File: config.mk
export PLATFORM = ihp-sg13g2
export DESIGN_NAME = bcd_updown_counter
export DESIGN_NICKNAME = d
export VERILOG_FILES = /design/src/rtl/bcd_updown_counter_pkg.sv /design/src/rtl/bcd_digit_step.sv /design/src/rtl/bcd_updown_counter.sv
export SDC_FILE = /design/constraint.sdc
export NUM_CORES = 1
export LEC_CHECK = 0
export BUFFER_PORTS_ARGS = -buffer_cell sg13g2_buf_2
export CORE_MARGIN = 17
export CORE_UTILIZATION = 30
export DETAILED_ROUTE_END_ITERATION = 16
export MAX_ROUTING_LAYER = Metal4
export PLACE_DENSITY = 0.57
export SLEW_MARGIN = 40
export SYNTH_ARGS = -nofsm -noshare
export SYNTH_HDL_FRONTEND = slang
export SYNTH_SLANG_ARGS = --single-unit
File: constraint.sdc
create_clock -name clk -period 2.5 [get_ports clk]
set_input_delay 0.125 -clock clk [delete_from_list [all_inputs] [get_ports clk]]
set_output_delay 0.125 -clock clk [all_outputs]
set_load 0.05 [all_outputs]
File: src/rtl/bcd_updown_counter_pkg.sv
//==============================================================================
// Module  : bcd_updown_counter_pkg
// Brief   : Shared FSM encoding, digit limits and preset clamp for the counter.
// Revision: 1.0
//==============================================================================
`default_nettype none

package bcd_updown_counter_pkg;

    localparam logic [1:0]  C_ST_STOP  = 2'd0;
    localparam logic [1:0]  C_ST_RUN   = 2'd1;
    localparam logic [1:0]  C_ST_PAUSE = 2'd2;
    localparam logic [1:0]  C_ST_DONE  = 2'd3;

    localparam logic [3:0]  C_DIGIT_MAX        = 4'd9;
    localparam logic [15:0] C_UP_LIMIT_DEFAULT = 16'h9999;

    // Out-of-range preset digits saturate to the largest legal digit.
    function automatic logic [3:0] clamp_digit(input logic [3:0] d, input logic [3:0] max_d);
        clamp_digit = (d > max_d) ? max_d : d;
    endfunction

endpackage

`default_nettype wire

File: src/rtl/bcd_digit_step.sv
//==============================================================================
// Module  : bcd_digit_step
// Brief   : Combinational single BCD digit increment/decrement with ripple carry.
// Revision: 1.0
//==============================================================================
`default_nettype none

module bcd_digit_step
    import bcd_updown_counter_pkg::*;
(
    input  logic [3:0] digit,
    input  logic       up,
    input  logic       down,
    input  logic       carry_in,
    output logic [3:0] next_digit,
    output logic       carry_out
);

    always_comb begin
        next_digit = digit;
        carry_out  = 1'b0;
        if (carry_in && up && !down) begin
            if (digit >= C_DIGIT_MAX) begin
                next_digit = 4'd0;
                carry_out  = 1'b1;
            end else begin
                next_digit = digit + 4'd1;
            end
        end else if (carry_in && down && !up) begin
            if (digit == 4'd0) begin
                next_digit = C_DIGIT_MAX;
                carry_out  = 1'b1;
            end else begin
                next_digit = digit - 4'd1;
            end
        end
    end

endmodule

`default_nettype wire

File: src/rtl/bcd_updown_counter.sv
//==============================================================================
// Module  : bcd_updown_counter
// Brief   : Four-digit BCD up/down counter with run/pause/done control and preset.
// Revision: 1.0
//==============================================================================
`default_nettype none

module bcd_updown_counter
    import bcd_updown_counter_pkg::*;
#(
    parameter logic [15:0] UP_LIMIT  = C_UP_LIMIT_DEFAULT,
    parameter logic [3:0]  DIGIT_MAX = C_DIGIT_MAX
) (
    input  logic       clk,
    input  logic       rst_n,
    input  logic       tick,
    input  logic       increase_en,
    input  logic       decrease_en,
    input  logic       load,
    input  logic       start_pause,
    input  logic [3:0] preset0,
    input  logic [3:0] preset1,
    input  logic [3:0] preset2,
    input  logic [3:0] preset3,
    output logic [3:0] value0,
    output logic [3:0] value1,
    output logic [3:0] value2,
    output logic [3:0] value3,
    output logic       running,
    output logic       done
);

    logic [1:0]  r_state;
    logic [15:0] r_value;
    logic        r_running;
    logic        r_done;

    logic [1:0]  w_next_state;
    logic [15:0] w_next_value;
    logic [15:0] w_step_value;
    logic [3:0]  w_carry_in;
    logic [3:0]  w_carry_out;
    logic        w_step_en;
    logic        w_hold_terminal;

    assign w_step_en     = tick && (r_state == C_ST_RUN) && (increase_en ^ decrease_en);
    assign w_carry_in[0] = w_step_en;

    generate
        for (genvar gi = 0; gi < 4; gi++) begin : g_digit
            if (gi > 0) begin : g_ripple
                assign w_carry_in[gi] = w_carry_out[gi-1];
            end
            bcd_digit_step u_step (
                .digit      (r_value[4*gi +: 4]),
                .up         (increase_en),
                .down       (decrease_en),
                .carry_in   (w_carry_in[gi]),
                .next_digit (w_step_value[4*gi +: 4]),
                .carry_out  (w_carry_out[gi])
            );
        end
    endgenerate

    // A carry out of the MSD means 9999->0000 or 0000->9999; never allow the wrap.
    assign w_hold_terminal = (increase_en && (r_value == UP_LIMIT)) || w_carry_out[3];

    always_comb begin
        w_next_state = r_state;
        w_next_value = r_value;
        if (load) begin
            w_next_state = C_ST_STOP;
            w_next_value = {clamp_digit(preset3, DIGIT_MAX), clamp_digit(preset2, DIGIT_MAX),
                            clamp_digit(preset1, DIGIT_MAX), clamp_digit(preset0, DIGIT_MAX)};
        end else if (start_pause) begin
            case (r_state)
                C_ST_STOP:  w_next_state = C_ST_RUN;
                C_ST_RUN:   w_next_state = C_ST_PAUSE;
                C_ST_PAUSE: w_next_state = C_ST_RUN;
                default:    w_next_state = r_state;
            endcase
        end else if (w_step_en) begin
            if (w_hold_terminal) begin
                w_next_state = C_ST_DONE;
            end else begin
                w_next_value = w_step_value;
                if ((increase_en && (w_step_value == UP_LIMIT)) ||
                    (decrease_en && (w_step_value == 16'h0000))) begin
                    w_next_state = C_ST_DONE;
                end
            end
        end
    end

    always_ff @(posedge clk or negedge rst_n) begin
        if (!rst_n) begin
            r_state   <= C_ST_STOP;
            r_value   <= 16'h0000;
            r_running <= 1'b0;
            r_done    <= 1'b0;
        end else begin
            r_state   <= w_next_state;
            r_value   <= w_next_value;
            r_running <= (w_next_state == C_ST_RUN);
            r_done    <= (w_next_state == C_ST_DONE);
        end
    end

    assign value0  = r_value[3:0];
    assign value1  = r_value[7:4];
    assign value2  = r_value[11:8];
    assign value3  = r_value[15:12];
    assign running = r_running;
    assign done    = r_done;

endmodule

`default_nettype wire

==> results of run 1 <==
-- final cells by class --
type                    count  area, µm²
repair buffers             80        657
fillers                   928       8670
multi-input cells         261       2700
inverters                  17       92.5
clock buffers               5       72.6
flip-flops and latches     20        980
-- power by group --
group	switching, mW	total (mW)	internal [mW]
Clock	0.0760	0.150	0.0737
Combinational	0.276	0.414	0.138
Sequential	0.0388	0.515	0.477
Total	0.391	1.08	0.688
-- kinds of logic after synthesis --
| logic type | count (synthesis) | synth area share |
|---|---|---|
| and+or+nand+nor | 157 | 0.369 |
| muxes | 9 | 0.0398 |
| AOI/OAI and AO/OA | 90 | 0.231 |
| xor gates and xnor gates | 5 | 0.0177 |
| buffers and inverters | 44 | 0.104 |
| DFF | 20 | 0.239 |
-- sequential cells by signal (all words and copies together) (netlist names) --
| register | cells |
|---|---|
| done | 1 |
| r_value | 16 |
| running | 1 |
| r_state | 2 |
-- per-layer routing --
metal / global-route usage / routed length, µm
Metal2: 0.162 / 5390
Metal5: - / 0
Metal3: 0.0996 / 4640
Metal4: 0.00183 / 693
-- path summary, 6_finish.rpt --
check                      cells past startpoint  slack (ns)          end        start
min in group clk                               3        0.15   r_value[1]   preset0[1]
setup reg to reg                              10        0.35         done   r_value[3]
hold reg to reg                                2        0.36  r_value[13]  r_value[13]
setup / recovery                              10        0.35         done   r_value[3]
max in group asynchronous                      2        2.03   r_value[7]        rst_n
hold / removal                                 1        0.15   r_state[1]        rst_n
-- worst max-delay path, cell delays in order, from the launching register on --
cell and delay, ns:
dfrbpq_1 0.25, inv_1 0.14, buf_1 0.19, nand4_1 0.25, nor4_2 0.21, buf_1 0.16
nand3b_1 0.09, nand4_1 0.25, or4_1 0.28, and2_1 0.10, o21ai_1 0.09
-- cells in the final DEF, fill, tap and decap left out, drive strengths merged --
cell / n
o21ai: 29
a221oi: 16
a21oi: 34
xor2: 1
buf: 85
nor2b: 3
nor2: 37
xnor2: 4
or2: 4
nand2b: 7
a22oi: 2
a21o: 9
nand2: 15
nor3: 25
nand3: 9
nand4: 10
and4: 2
inv: 17
nand3b: 6
or3: 7
mux2: 9
nor4: 17
and2: 11
dfrbpq: 20
or4: 4
==> impl_metrics.json, run 1 <==
{
  "gp_congestion": 0.605,
  "cts_sinks": 20,
  "hold_violations": 0,
  "setup_ws_ns": 0.351,
  "setup_tns_ns": 0,
  "root_buffer": "buf_4",
  "syn_area_mm2": 0.00410,
  "ys_types": 33,
  "hold_slack_ns": 0.148,
  "ant_nets": 0,
  "fp.dieArea_mm2": 0.0228,
  "cp-end-kind": "flop",
  "rsz0062_at_grt": "no",
  "cp.required_ns": 2.56,
  "drt-initial-drc-count": 185,
  "vias": 2623,
  "final_cell_count_no_fill": 383,
  "status": "complete, no violations",
  "power.density_mw_per_mm2": 240,
  "fin_skew_ns": 0.00891,
  "routedWlPerCell_um": 28.0,
  "fin_nets": 408,
  "cellLeakagePower_nw": 547,
  "grt_pass1_wl_um": 16700,
  "chipHeight_um": 151,
  "worst-setup-path-type": "flop to flop",
  "clock_path_buffers": 2,
  "netlist_top_cells_count": "nor2_1 (37), a21oi_1 (33), o21ai_1 (29)",
  "h-tree-depth": 2,
  "final_core_util": 0.341,
  "io_buffer_count": 40,
  "tap_cells": 0,
  "drv_fanout": 0,
  "synthCells": 325,
  "start_kind": "flop",
  "yosysMostFrequentCell": "nor2_1",
  "fin_area_mm2": 0.00450,
  "synth.top_cell.area_share": 0.239,
  "drv_slew": 0,
  "cts_setup_buffers": 0,
  "ir_worst_vdd_mv": 2.20,
  "tightest_slew_ns": 0.381,
  "grt_max_degree": 9,
  "synth_area_leaders": "dfrbpq_1 (24%), a21oi_1 (7.3%), nor2_1 (6.5%)",
  "max_freq_mhz": 465,
  "maxSlewHeadroom": 0.848,
  "antenna_found_initial": 0,
  "cts_buffers": 5,
  "core_area_mm2": 0.0132,
  "arrival_ns": 2.21,
  "initial_utilization": 0.311,
  "cts_tree": "done",
  "ioPinCount": 41,
  "clock_latency_ns": 0.19,
  "path_clk_slew_ns": 0.05,
  "num_antenna_cells": 0,
  "power.total_mw": 1.08,
  "avgSynthCellArea_um2": 12.6,
  "num_rows": 30,
  "ys_warn_count": 1,
  "synth.yosys.seq_area_share": 0.239,
  "critPathMaxFanout": 7,
  "yosys.area.top_type": "dfrbpq_1",
  "ys.flop_type": "dfrbpq_1",
  "hold_path.class": "input pin to async pin",
  "post_cts_resized": 0,
  "drc": 0,
  "maxCapViolCount": 0,
  "setup_viol": 0,
  "postCtsHoldBufs": 0,
  "chipWidth_um": 151,
  "period_minus_slack_ns": 2.15,
  "track_usage": 0.0889,
  "firstDrtPassIters": 4,
  "first_global_vias": 2582,
  "area_delta_synth_final_pct": 9.69,
  "place_ws_ns": 0.382,
  "dp_cells": 378,
  "postPlaceCellArea_mm2": 0.00443,
  "drive_above_1_share": 0.149,
  "finalCritPeriodShare": 0.859,
  "synth_fp_nets": 348,
  "gr-total-overflow": 0,
  "ys_seq_elements": 20,
  "drt-total-wl_um": 10700,
  "hpwl_um": 8810,
  "via_per_inst": 6.85
}
No activity file was read; power rests on OpenSTA's default activity.
==> inputs of run 2 (changes only) <==
--- a/config.mk
+++ b/config.mk
@@ -10,7 +10,7 @@
 export CORE_UTILIZATION = 30
 export DETAILED_ROUTE_END_ITERATION = 16
 export MAX_ROUTING_LAYER = Metal4
-export PLACE_DENSITY = 0.57
+export PLACE_DENSITY = 0.5
 export SLEW_MARGIN = 40
 export SYNTH_ARGS = -nofsm -noshare
 export SYNTH_HDL_FRONTEND = slang
==> run 2 against run 1 <==
Count of clock-buffer cells in the layout unchanged. Sequential cell count did not move. Power rose by 1.0%. Largest power group unchanged.
==> impl_metrics.json, run 2 (synthesis results as in run 1) <==
{
  "status": "complete, no violations",
  "grt_max_degree": 9,
  "cts_buffers": 5,
  "reg.largest.list": "r_value x16, r_state x2",
  "via_per_inst": 6.90,
  "drv_slew": 0,
  "track_usage": 0.0928,
  "gr-total-overflow": 0,
  "critPathMaxFanout": 6,
  "layout_common_cells": "buf_2 (40), buf_1 (40), nor2_1 (37)",
  "cts_setup_buffers": 0,
  "maxSlewHeadroom": 0.841,
  "cts_sinks": 20,
  "hpwl_um": 8970,
  "ioPinCount": 41,
  "tightest_slew_ns": 0.399,
  "clock_latency_ns": 0.20,
  "drt-metal2-wl_um": 5320,
  "fillCellCount": 927,
  "cp-end-kind": "flop",
  "regMostFlops": "r_value",
  "first_global_vias": 2652,
  "cts_tree": "done",
  "grt_pass1_wl_um": 17200,
  "hold_violations": 0,
  "drive_above_1_share": 0.148,
  "startpoint": "r_state[0]",
  "antenna_found_initial": 0,
  "setup_tns_ns": 0,
  "arrival_ns": 2.21,
  "max_freq_mhz": 466,
  "hold_path.class": "input pin to async pin",
  "worst-setup-path-type": "flop to flop",
  "chipWidth_um": 151,
  "period_minus_slack_ns": 2.15,
  "wl_metal3_um": 5160,
  "h-tree-depth": 2,
  "rsz0062_at_grt": "no",
  "hold_slack_ns": 0.143,
  "cellLeakagePower_nw": 547,
  "ir_worst_vdd_mv": 1.42,
  "clock_path_buffers": 2,
  "route.metal4.wl_um": 521,
  "routedWlPerCell_um": 28.6,
  "start_kind": "flop",
  "fin_skew_ns": 0.00885,
  "gp_congestion": 0.627,
  "ant_nets": 0,
  "post_cts_resized": 0,
  "drt-total-wl_um": 11000,
  "maxCapViolCount": 0,
  "num_rows": 30,
  "core_area_mm2": 0.0132,
  "initial_utilization": 0.311,
  "postCtsHoldBufs": 0,
  "fin_nets": 410,
  "num_antenna_cells": 0,
  "drc": 0,
  "reg2reg_from": "r_state[0]",
  "power.density_mw_per_mm2": 240,
  "tap_cells": 0,
  "drv_fanout": 0,
  "setup_viol": 0,
  "fp.dieArea_mm2": 0.0228,
  "drt-initial-drc-count": 185,
  "path_clk_slew_ns": 0.05,
  "firstDrtPassIters": 4,
  "chipHeight_um": 151,
  "io_buffer_count": 40,
  "finalCritPeriodShare": 0.859,
  "vias": 2656,
  "largest_register_ffs": 16,
  "root_buffer": "buf_4",
  "cp.required_ns": 2.56,
  "area_delta_synth_final_pct": 10.8
}
[run 2: layout make-up]
type | count | area (µm²) | share of cell area
Sequential cell | 20 | 980 | 0.216
Clock buffer | 5 | 72.6 | 0.0160
Multi-Input combinational cell | 261 | 2700 | 0.594
Inverter | 17 | 92.5 | 0.0204
Timing Repair Buffer | 82 | 700 | 0.154
[run 2: per-stage QoR]
stage          cell area (µm²)  utilization  power [mW]  setup WS (ns)  cells
4_1_cts                   4540        0.345        1.10          0.373    385
3_3_place_gp              4470        0.339       0.940          0.436    380
2_1_floorplan             4100            -       0.826          0.572    325
6_report                  4540        0.345        1.09          0.352    385
5_1_grt                   4540        0.345        1.16          0.210    385
3_5_place_dp              4470        0.339       0.938          0.378    380
[run 2: layer usage]
metal   share of wire  vias to the layer above  GRT usage
Metal1              -                     1335          -
Metal5              0                        -          -
Metal3           0.47                       81      0.111
Metal4          0.047                        0    0.00203
Metal2           0.48                     1240      0.160
[run 2: critical path, stage by stage (launching register included)]
cell	delay [ns]
dfrbpq_1	0.21
nand3b_1	0.29
nor4_2	0.37
buf_1	0.20
a21oi_1	0.14
a221oi_1	0.23
o21ai_1	0.11
or4_1	0.19
or4_1	0.19
o21ai_1	0.09
[run 2: final timing paths]
path,endpoint,slack [ns],cells past startpoint
min in group clk,r_value[1],0.15,3
max in group asynchronous,r_value[9],2.04,2
max,done,0.35,9
min,r_state[0],0.14,1
min reg2reg,r_value[12],0.35,1
max reg2reg,done,0.35,9
[run 2: where the power goes]
group / internal (mW) / total [mW] / switching, mW
Clock: 0.0738 / 0.156 / 0.0817
Combinational: 0.141 / 0.421 / 0.280
Sequential: 0.476 / 0.514 / 0.0372
